`config.mk`:
```
export PLATFORM = ihp-sg13g2
export DESIGN_NAME = grn_node_array
export DESIGN_NICKNAME = d
export VERILOG_FILES = /design/src/rtl/grn_node_array.sv
export SDC_FILE = /design/constraint.sdc
export NUM_CORES = 1
export LEC_CHECK = 0
export BUFFER_PORTS_ARGS = -buffer_cell sg13g2_buf_1
export CAP_MARGIN = 5
export CORE_MARGIN = 25
export CORE_UTILIZATION = 51
export CTS_CLUSTER_DIAMETER = 80
export DETAILED_ROUTE_END_ITERATION = 10
export MAX_ROUTING_LAYER = Metal4
export PLACE_DENSITY = 0.75
export RECOVER_POWER = 100
export SLEW_MARGIN = 20
export SYNTH_ARGS = -nofsm -noshare
export SYNTH_HDL_FRONTEND = slang
export SYNTH_SLANG_ARGS = --single-unit
```
`constraint.sdc`:
```
create_clock -name clk -period 0.8 [get_ports clk]
set_input_delay 0.08 -clock clk [delete_from_list [all_inputs] [get_ports clk]]
set_output_delay 0.08 -clock clk [all_outputs]
set_load 0.01 [all_outputs]
```
`src/rtl/grn_node_array.sv`:
```
`default_nettype none
// ============================================================================
// Module   : grn_node_array
// Brief    : Bank of N GRN state channels with per-channel update periods,
//            change pulses and a saturating steady-state counter.
// Revision : 1.0 - initial release
// ============================================================================
module grn_node_array #(
    parameter int N         = 2,
    parameter int W         = 1,
    parameter int PW        = 4,
    parameter int SW        = 8,
    parameter int STABLE_TH = 16
) (
    input  logic                               clk,
    input  logic                               rst,
    input  logic                               reset_nos,
    input  logic [N*W-1:0]                     init_state,
    input  logic [N-1:0]                       start_s,
    input  logic [N*W-1:0]                     stat_s,
    input  logic                               cfg_we,
    input  logic [((N > 1) ? $clog2(N) : 1)-1:0] cfg_idx,
    input  logic [PW-1:0]                      cfg_period,
    output logic [N*W-1:0]                     s,
    output logic [N*W-1:0]                     erm_s,
    output logic [N-1:0]                       changed,
    output logic [SW-1:0]                      stable_cnt,
    output logic                               stable
);

    localparam int            c_IW   = (N > 1) ? $clog2(N) : 1;
    localparam logic [SW-1:0] c_SMAX = {SW{1'b1}};

    logic [W-1:0]  r_s   [N];
    logic [PW-1:0] r_per [N];
    logic [PW-1:0] r_ph  [N];
    logic          r_chg [N];
    logic [SW-1:0] r_cnt;
    logic [N-1:0]  w_chg;
    logic          w_step;

    for (genvar i = 0; i < N; i++) begin : g_ch
        logic w_upd;
        logic w_cfg_hit;

        assign w_upd     = start_s[i] && (r_ph[i] == r_per[i]);
        assign w_cfg_hit = cfg_we && (cfg_idx == c_IW'(i));
        assign w_chg[i]  = w_upd && (stat_s[i*W +: W] != r_s[i]);

        // The cfg write lands after the update decision, so it overrides ph.
        always_ff @(posedge clk or posedge rst) begin
            if (rst) begin
                r_s[i]   <= '0;
                r_per[i] <= '0;
                r_ph[i]  <= '0;
                r_chg[i] <= 1'b0;
            end else if (reset_nos) begin
                r_s[i]   <= init_state[i*W +: W];
                r_ph[i]  <= r_per[i];
                r_chg[i] <= 1'b0;
            end else begin
                r_chg[i] <= w_chg[i];
                if (w_upd) begin
                    r_s[i]  <= stat_s[i*W +: W];
                    r_ph[i] <= '0;
                end else if (start_s[i]) begin
                    r_ph[i] <= r_ph[i] + PW'(1);
                end
                if (w_cfg_hit) begin
                    r_per[i] <= cfg_period;
                    r_ph[i]  <= cfg_period;
                end
            end
        end

        assign s[i*W +: W] = r_s[i];
        assign changed[i]  = r_chg[i];
    end

    assign w_step = !reset_nos && (|start_s);

    always_ff @(posedge clk or posedge rst) begin
        if (rst) begin
            r_cnt <= '0;
        end else if (reset_nos) begin
            r_cnt <= '0;
        end else if (w_step) begin
            if (|w_chg)
                r_cnt <= '0;
            else if (r_cnt != c_SMAX)
                r_cnt <= r_cnt + SW'(1);
        end
    end

    assign erm_s      = s;
    assign stable_cnt = r_cnt;
    assign stable     = (r_cnt >= SW'(STABLE_TH));

endmodule
`default_nettype wire
```
==> results of run 1 <==
==> critical path, stage by stage (launching register included) <==
cell	delay [ns]
dfrbpq_2	0.20
xor2_1	0.13
buf_1	0.11
or2_2	0.16
buf_1	0.09
o21ai_1	0.09
a22oi_1	0.08
==> worst paths after layout <==
kind / end / cells after the start / slack, ns / startpoint
max: r_ph[0] / 6 / -0.17 / r_per[3]
max reg2reg: r_ph[0] / 6 / -0.17 / r_per[3]
max in group asynchronous: r_ph[4] / 3 / 0.30 / rst
min: erm_s[1] / 3 / 0.05 / init_state[1]
min reg2reg: changed[0] / 2 / 0.38 / erm_s[0]
min in group asynchronous: r_ph[2] / 2 / 0.20 / rst
==> sequential cells by signal (all words and copies together) (netlist names) <==
name	count
changed	2
r_per	8
stable_cnt	8
r_ph	8
erm_s	2
==> repair_timing <==
item / CTS / global route
setup endpoints to repair: 21 / 21
pin swaps: 11 / 16
setup buffers: 8 / 6
gates resized for setup: 12 / 8
==> cell type report <==
cell class,instances,share of cell area
Timing Repair Buffer,118,0.229
Inverter,14,0.0187
Multi-Input combinational cell,140,0.389
Sequential cell,28,0.343
Clock buffer,7,0.0213
==> per-stage QoR <==
stage / total power (W) / setup WS (ns) / cells / hold slack, ns / TNS (ns)
finish: 0.00388 / -0.171 / 307 / 0.0550 / -2.88
detailed placement: 0.00325 / -0.163 / 287 / 0.262 / -2.37
global placement: 0.00320 / -0.125 / 287 / 0.261 / -1.76
global route: 0.00407 / -0.233 / 307 / 0.0498 / -3.96
CTS: 0.00385 / -0.160 / 302 / 0.0490 / -2.60
floorplan: 0.00287 / -0.0854 / 193 / 0.192 / -0.743
==> routing by layer <==
metal | share of wire | track usage
Metal2 | 0.55 | 0.160
Metal3 | 0.39 | 0.0824
Metal5 | 0 | -
Metal4 | 0.062 | 0.00404
==> synthesized netlist by cell type <==
library cell and number:
and4_1 4, nor4_1 4, buf_4 1, nor2_1 3, o21ai_1 16, nand2b_1 4
and2_1 9, nand2_1 6, dfrbpq_1 28, a22oi_1 16, and3_2 1, nor2b_2 2
buf_2 5, nand4_1 2, mux2_1 10, nor2b_1 2, nor2_2 2, a21oi_1 13
or2_1 3, or3_1 2, xor2_1 5, nor3_1 7, inv_1 14, or3_2 2
and3_1 5, buf_8 1, nand3_1 6, or4_1 1, buf_1 4, xnor2_1 4
a21o_1 4, a221oi_1 7
==> cells by family (layout without fill, tap and decap cells) <==
group                     Yosys count  after routing  share of synthesized area
AOI/OAI and AO/OA                  56             56                      0.189
xor gates and xnor gates            9              9                     0.0418
buffers and inverters              25            139                     0.0604
DFF                                28             28                      0.439
muxes                              10             10                     0.0581
and+or+nand+nor                    65             65                      0.212
==> power by group through the flow <==
stage               registers (W)  logic (W)  clock network, W
floorplan                 0.00230   0.000572                 0
global placement          0.00225   0.000945                 0
detailed placement        0.00226   0.000987                 0
CTS                       0.00224    0.00106          0.000560
global route              0.00225    0.00120          0.000614
finish                    0.00224    0.00109          0.000543
==> impl_metrics.tcl, run 1 <==
set metrics [dict create \
    outcome "finished with violations" \
    violations "negative setup slack" \
    slew_violations 0 \
    crit_arrival_ns 1.05 \
    multi_input_area_um2 1590 \
    cts_hold_repair.buffers 0 \
    critical_path.endpoint_type "flip-flop" \
    layout_commonest_cell "buf_1" \
    critPathRequiredTime_ns 0.88 \
    postLayoutCoreUtil 0.694 \
    die-area_um2 16500 \
    finalSetupViolCount 21 \
    skew_ns 0.00414 \
    p_leak_nw 133 \
    detail-route-antenna-nets 0 \
    rows 20 \
    postSynthAreaPerCell_um2 16.2 \
    syn_inst 193 \
    initial_core_util 0.531 \
    cellPowerDensity_nw_per_um2 951 \
    share_seq_of_total_power 0.579 \
    setup.worst_path.start_class "flip-flop" \
    sequential_cell_area_um2 1400 \
    clock_power_share 0.140 \
    gp_congestion 0.625 \
    grt_use_total 0.0821 \
    synth.top_cells.by_area "dfrbpq_1 (44%), mux2_1 (5.8%), a22oi_1 (5.6%), o21ai_1 (4.6%), a21oi_1 (3.8%)" \
    wl_per_cell_um 22.6 \
    grt_setup_unrepaired "true" \
    initial_antenna_violation_count 0 \
    clock-root-buffer "buf_4" \
    grt_first_pass_wirelength_mm 10.9 \
    clock_path_buffers 2 \
    max_cap_check_violation_count 0 \
    die_width_um 128 \
    wl_metal3_mm 2.71 \
    numClockSinks 28 \
    fanout_violations 0 \
    netlist_area_um2 3120 \
    detail_route.wirelength.metal2_mm 3.79 \
    count_of_unresolved_drc_violations_after_routing 0 \
    final.min_clock_period_ns 0.971 \
    synth-seq-cells 28 \
    worst_ir_drop_vdd_mv 12.1 \
    num-fill-cells 302 \
    synth.net_count 208 \
    p_int_w 0.00294 \
    timing.final.ws_setup_ns -0.171 \
    place_hpwl_mm 5.54 \
    yosys_warnings 1 \
    path_max_fanout 5 \
    cts_htree_levels 2 \
    clk_pin_slew_worst_paths_ns 0.05 \
    vias 1827 \
    timing.hold.worst.class "input pin to flip-flop" \
    detailedRoute.firstPassIterationCount 4 \
    yosysUniqueCellTypes 32 \
    tritoncts "built" \
    final_cell_mix "buf_1 (100), a22oi_1 (16), o21ai_1 (16), buf_2 (16), dfrbpq_2 (15)" \
    core_um2 5880 \
    area_growth_pct 30.6 \
    metal4WireLength_um 430 \
    worst-setup-path-type "flip-flop to flip-flop" \
    grt_pass1_vias 1782 \
    drive_above_1_share 0.163 \
    synth_seq_area_share 0.439 \
    final_net_count 322 \
    power.share.combinational 0.281 \
    pin_count 30 \
    cts_buffer_count 5 \
    pin_count_of_the_biggest_net_entering_global_routing 9 \
    die_height_um 128 \
    port-buffer-count 29 \
    insertion_delay_ns 0.20 \
    average_via_count_per_standard_cell 5.95 \
    postLayoutCellArea_um2 4080 \
    dpl-instance-area_um2 3880 \
    detail_route.wirelength_mm 6.93 \
    globalRoute.totalOverflow 0 \
    detail_route.iter0.violations 112 \
    synth_top_area_frac 0.439 \
    timing.final.hold_violations 0 \
    netSwitchingPower_w 0.000939 \
    synth_area_leader_cell "dfrbpq_1" \
    worst_pin_slew_ns 0.262 \
    clock.fmax_mhz 1030 \
    tapCellCount 0 \
    p_sw_frac 0.242 \
    diodes 0 \
    relSlewSlack 0.896 \
    fin_crit_sh 1.21 \
]
Power figures use the tool's default switching activity.
==> run 2: changes to the inputs <==
--- a/config.mk
+++ b/config.mk
@@ -7,6 +7,7 @@
 export LEC_CHECK = 0
 export BUFFER_PORTS_ARGS = -buffer_cell sg13g2_buf_1
 export CAP_MARGIN = 5
+export CORE_ASPECT_RATIO = 1.25
 export CORE_MARGIN = 25
 export CORE_UTILIZATION = 51
 export CTS_CLUSTER_DIAMETER = 80
==> run 2 against run 1 <==
The run still ends with negative setup slack unresolved; largest cell class unchanged; wire length increased by 6.6%; worst hold slack improved by 0.0040 ns; first-iteration DRC count increased by 21%; die area increased by 0.30%; clock-buffer cell count increased by 1; clock power increased by 7.7%; non-clock buffer count increased by 5; cell count increased by 2.0%; sequential power about the same.
==> impl_metrics.tcl, run 2 (synthesis gave the netlist of run 1 again) <==
set metrics [dict create \
    count_of_unresolved_drc_violations_after_routing 0 \
    detail_route.iter0.violations 135 \
    port-buffer-count 29 \
    cts_htree_levels 2 \
    clock-root-buffer "buf_4" \
    clock_path_buffers 2 \
    path_max_fanout 3 \
    tapCellCount 0 \
    vias 1925 \
    max_cap_check_violation_count 0 \
    critical-path-slowest-cell "dfrbpq_2" \
    critPathRequiredTime_ns 0.88 \
    share_seq_of_total_power 0.562 \
    layout_commonest_cell "buf_1" \
    p_leak_nw 125 \
    cellPowerDensity_nw_per_um2 957 \
    critical_path.endpoint_type "flip-flop" \
    violations "negative setup slack" \
    pin_count_of_the_biggest_net_entering_global_routing 9 \
    timing.final.hold_violations 0 \
    highest_layer "Metal4" \
    critPathBufInv 2 \
    crit_arrival_ns 1.05 \
    die_height_um 138 \
    dpl.cell_count 286 \
    worst_ir_drop_vdd_mv 8.94 \
    p_sw_frac 0.249 \
    diodes 0 \
    finalSetupViolCount 21 \
    totalPowerFinal_w 0.00399 \
    relSlewSlack 0.898 \
    place_hpwl_mm 5.59 \
    detail_route.wirelength.metal2_mm 4.14 \
    grt_pass1_vias 1886 \
    grt_first_pass_wirelength_mm 11.9 \
    grt_use_total 0.0864 \
    average_via_count_per_standard_cell 6.15 \
    grt_setup_unrepaired "true" \
    final_cell_mix "buf_1 (108), a22oi_1 (16), o21ai_1 (16)" \
    clock_power_share 0.147 \
    pin_count 30 \
    timing.critical_path.cells "xor2_1 -> buf_2 -> or3_1 -> buf_4 -> o21ai_1 -> a21oi_1" \
    post_route_insts_no_fill 313 \
    core_um2 5750 \
    crit_path_max_incr_delay_ns 0.20 \
    wl_per_cell_um 23.6 \
    die_width_um 120 \
    detail_route.wirelength_mm 7.38 \
    initial_antenna_violation_count 0 \
    initial_core_util 0.544 \
    detail-route-antenna-nets 0 \
    dpl-instance-area_um2 3870 \
    outcome "finished with violations" \
    netSwitchingPower_w 0.000993 \
    clock.fmax_mhz 1030 \
    setup.worst_path.start_class "flip-flop" \
    worst_pin_slew_ns 0.256 \
    cts_buffer_count 5 \
    rows 22 \
    globalRoute.totalOverflow 0 \
    cts_hold_repair.buffers 0 \
    insertion_delay_ns 0.20 \
    clk_pin_slew_worst_paths_ns 0.05 \
    final.min_clock_period_ns 0.969 \
    gp_congestion 0.608 \
    worst-setup-path-type "flip-flop to flip-flop" \
    final_net_count 327 \
    metal4WireLength_um 312 \
    detailedRoute.firstPassIterationCount 4 \
    area_growth_pct 33.4 \
    slew_violations 0 \
    p_int_w 0.00300 \
    post-place-ws_ns -0.173 \
    drive_above_1_share 0.169 \
    skew_ns 0.00544 \
    tritoncts "built" \
    wl_metal3_mm 2.93 \
    worst_path_dominant_cell_family "flip-flops" \
    fin_crit_sh 1.21 \
    fanout_violations 0 \
    num-fill-cells 266 \
    numClockSinks 28 \
    timing.final.ws_setup_ns -0.169 \
    postLayoutCellArea_um2 4170 \
    die-area_um2 16500 \
    timing.hold.worst.class "input pin to flip-flop" \
    power.share.combinational 0.291 \
]
run 2: timing repair:
action | CTS | global route
cloned | 0 | 0
endpoints found under the setup margin | 21 | 22
pin swaps | 17 | 22
resized for setup | 16 | 14
setup buffers | 14 | 7
run 2: worst register-to-register path: stages, from the launching register on:
cell and delay, ns:
dfrbpq_2 0.20, xor2_1 0.12, buf_2 0.10, or3_1 0.15, buf_4 0.09, o21ai_1 0.10, a21oi_1 0.09
run 2: final cells by class:
class	count	area, um^2	area share
flip-flops and latches	28	1400	0.336
inverters	14	76.2	0.0183
clock buffers	8	94.3	0.0226
multi-input cells	140	1610	0.387
repair buffers	123	985	0.236
run 2: power groups by stage:
stage	sequential (W)	combinational [W]	clock (W)
after detailed placement	0.00226	0.000999	0
after floorplan	0.00230	0.000572	0
final	0.00224	0.00116	0.000585
after global placement	0.00225	0.000955	0
after global routing	0.00225	0.00129	0.000654
after CTS	0.00224	0.00109	0.000596
run 2: metrics by stage:
step	util	hold WS (ns)	TNS, ns
detailed placement	0.674	0.264	-2.70
global route	0.725	0.0628	-4.53
floorplan	-	0.192	-0.743
CTS	0.719	0.0462	-2.09
finish	0.725	0.0590	-2.73
global placement	0.674	0.252	-2.00
run 2: path summary, 6_finish.rpt:
kind / to / slack (ns) / start / cells after the start
setup / recovery: r_ph[6] / -0.17 / r_per[6] / 6
hold / removal: erm_s[1] / 0.06 / init_state[1] / 3
setup reg to reg: r_ph[6] / -0.17 / r_per[6] / 6
hold reg to reg: r_ph[2] / 0.40 / r_ph[2] / 3
max in group asynchronous: r_per[2] / 0.24 / rst / 3
min in group asynchronous: r_ph[1] / 0.23 / rst / 2
run 2: metal layers:
metal   vias to the layer above  track usage
Metal1                      969            -
Metal2                      892        0.169
Metal3                       64       0.0890
Metal4                        0            0
Metal5                        -            -
==> run 3: changes to the inputs <==
--- a/config.mk
+++ b/config.mk
@@ -5,6 +5,7 @@
 export SDC_FILE = /design/constraint.sdc
 export NUM_CORES = 1
 export LEC_CHECK = 0
+export ABC_AREA = 1
 export BUFFER_PORTS_ARGS = -buffer_cell sg13g2_buf_1
 export CAP_MARGIN = 5
 export CORE_ASPECT_RATIO = 1.25
@@ -15,7 +16,7 @@
 export MAX_ROUTING_LAYER = Metal4
 export PLACE_DENSITY = 0.75
 export RECOVER_POWER = 100
-export SLEW_MARGIN = 20
+export SETUP_SLACK_MARGIN = 0.2
 export SYNTH_ARGS = -nofsm -noshare
 export SYNTH_HDL_FRONTEND = slang
 export SYNTH_SLANG_ARGS = --single-unit
==> run 3 against run 2 <==
The run still ends with negative setup slack unresolved; cell count grew 8.0%; cell area up 12%; total power up 1.9%; critical path depth increased by 2; clock skew is 0.0011 ns lower; sequential power increased by 2%; worst setup slack worse by 0.16 ns; highest routed layer unchanged.
==> impl_metrics.tcl, run 3 <==
set metrics [dict create \
    ys.flop_type "dfrbpq_1" \
    synth_seq_area_share 0.464 \
    grt_setup_unrepaired "true" \
    final_cell_mix "buf_1 (95), nand3_1 (27), nand2_2 (24), nand2_1 (24), buf_8 (20)" \
    regToRegSetupSlack_ns -0.33 \
    pin_count_of_the_biggest_net_entering_global_routing 9 \
    core_um2 5590 \
    final_setup_tns_ns -4.49 \
    layout_commonest_cell "buf_1" \
    grt_use_total 0.0861 \
    clock.fmax_mhz 888 \
    die-area_um2 15900 \
    worst_pin_slew_ns 0.254 \
    clk_pin_slew_worst_paths_ns 0.05 \
    detailedRoute.firstPassIterationCount 4 \
    insertion_delay_ns 0.20 \
    grt_first_pass_wirelength_mm 10.9 \
    crit_arrival_ns 1.22 \
    relSlewSlack 0.899 \
    wl_per_cell_um 23.3 \
    globalRoute.totalOverflow 0 \
    synth-seq-cells 28 \
    synth.net_count 220 \
    synth_commonest_cells "nand2_1 (44), dfrbpq_1 (28), nand3_1 (27)" \
    final.min_clock_period_ns 1.13 \
    initial_antenna_violation_count 0 \
    yosysUniqueCellTypes 22 \
    numClockSinks 28 \
    tritoncts "built" \
    detail-route-antenna-nets 0 \
    syn_inst 205 \
    cts_buffer_count 5 \
    worst-setup-path-type "flip-flop to flip-flop" \
    launch_point_of_the_worst_reg_to_reg_path "stable_cnt[2]" \
    cts_htree_levels 2 \
    p_leak_nw 105 \
    gp_congestion 0.632 \
    clock_path_buffers 2 \
    place_hpwl_mm 4.72 \
    area_growth_pct 58.7 \
    final_net_count 353 \
    worst_ir_drop_vdd_mv 13.5 \
    netlist_area_um2 2950 \
    yosys_warnings 1 \
    clock-root-buffer "buf_4" \
    detail_route.iter0.violations 186 \
    worst_hold_slack_ns 0.0621 \
    pin_count 30 \
    setup.worst_path.start_class "flip-flop" \
    totalPowerFinal_w 0.00407 \
    fanout_violations 0 \
    die_height_um 135 \
    die_width_um 118 \
    diodes 0 \
    initial_core_util 0.529 \
    tapCellCount 0 \
    slew_violations 0 \
    average_via_count_per_standard_cell 5.65 \
    critPathRequiredTime_ns 0.89 \
    postLayoutCoreUtil 0.839 \
    grt_pass1_vias 1750 \
    synth_top_area_frac 0.464 \
    critical_path.endpoint_type "flip-flop" \
    outcome "finished with violations" \
    timing.final.hold_violations 0 \
    vias 1909 \
    drive_above_1_share 0.320 \
    timing.hold.worst.class "input pin to flip-flop" \
    yosysMostFrequentCell "nand2_1" \
    rows 22 \
    crit_end "stable_cnt[0]" \
    r2r.worst_path.cells 8 \
    port-buffer-count 29 \
    finalSetupViolCount 22 \
    path_max_fanout 7 \
    destination_of_the_worst_register_to_register_timing_path "stable_cnt[0]" \
    violations "negative setup slack" \
    max_cap_check_violation_count 0 \
    cellPowerDensity_nw_per_um2 867 \
    cp-startpoint "stable_cnt[2]" \
    synth.top_cells.by_area "dfrbpq_1 (46%), nand2_1 (11%), nand3_1 (8.3%), xor2_1 (3.9%), inv_1 (3.7%)" \
    fin_crit_sh 1.41 \
    synth_area_leader_cell "dfrbpq_1" \
    skew_ns 0.00433 \
    detail_route.wirelength_mm 7.86 \
    postSynthAreaPerCell_um2 14.4 \
    cts_hold_repair.buffers 0 \
    timing.final.ws_setup_ns -0.326 \
    count_of_unresolved_drc_violations_after_routing 0 \
]
[run 3: critical path, cell delays in order, from the launching register on]
cell and delay, ns:
dfrbpq_2 0.20, nand3_1 0.15, nor2b_2 0.08, nand3_1 0.12, nor2_2 0.14, nand2_2 0.08, nand2_2 0.09, xnor2_1 0.12
nor2_1 0.05
[run 3: per-layer routing]
layer | vias to the layer above | wire, um | GRT usage
Metal5 | - | 0 | -
Metal4 | 0 | 622 | 0
Metal1 | 970 | - | -
Metal3 | 90 | 2790 | 0.0811
Metal2 | 849 | 4450 | 0.179
[run 3: kinds of logic (layout without fill, tap and decap cells)]
family / Yosys count / count (layout) / synth area share
AND/OR/NAND/NOR: 107 / 107 / 0.300
flip-flops: 28 / 28 / 0.464
AO/OA/AOI/OAI: 27 / 27 / 0.0902
buffers and inverters: 25 / 158 / 0.0516
XOR/XNOR: 14 / 14 / 0.0688
multiplexers: 4 / 4 / 0.0246
[run 3: final cells by class]
cell class                 count  area [um^2]
multi-input combinational    152         1550
fill                         197          900
timing repair buffer         131         1500
inverter                      20          145
clock buffer                   7         87.1
sequential                    28         1400
[run 3: timing repair]
item,in CTS,in global routing
endpoints found under the setup margin,39,40
pin swaps,13,16
gates resized for setup,65,37
setup buffers,27,10
[run 3: worst min path at each step]
| stage | cells after the start | startpoint | slack (ns) | end |
|---|---|---|---|---|
| floorplan | 2 | cfg_period[0] | 0.18 | r_per[0] |
| global placement | 3 | init_state[1] | 0.25 | erm_s[1] |
| detailed placement | 3 | init_state[1] | 0.26 | erm_s[1] |
| CTS | 3 | init_state[1] | 0.04 | erm_s[1] |
| global route | 3 | init_state[1] | 0.06 | erm_s[1] |
| finish | 3 | init_state[0] | 0.06 | erm_s[0] |
[run 3: power by group]
group	switching (W)	total, W	internal (W)
Sequential	0.000110	0.00228	0.00217
Clock	0.000307	0.000567	0.000260
Combinational	0.000574	0.00122	0.000641
Total	0.000992	0.00407	0.00307
[run 3: per-stage QoR]
stage                     instances  worst slack, ns  area (um^2)
after CTS                       328           -0.203         4370
final                           338           -0.326         4690
after global routing            338           -0.424         4690
after floorplan                 205           -0.255         3060
after detailed placement        294           -0.213         3720
after global placement          294           -0.183         3720
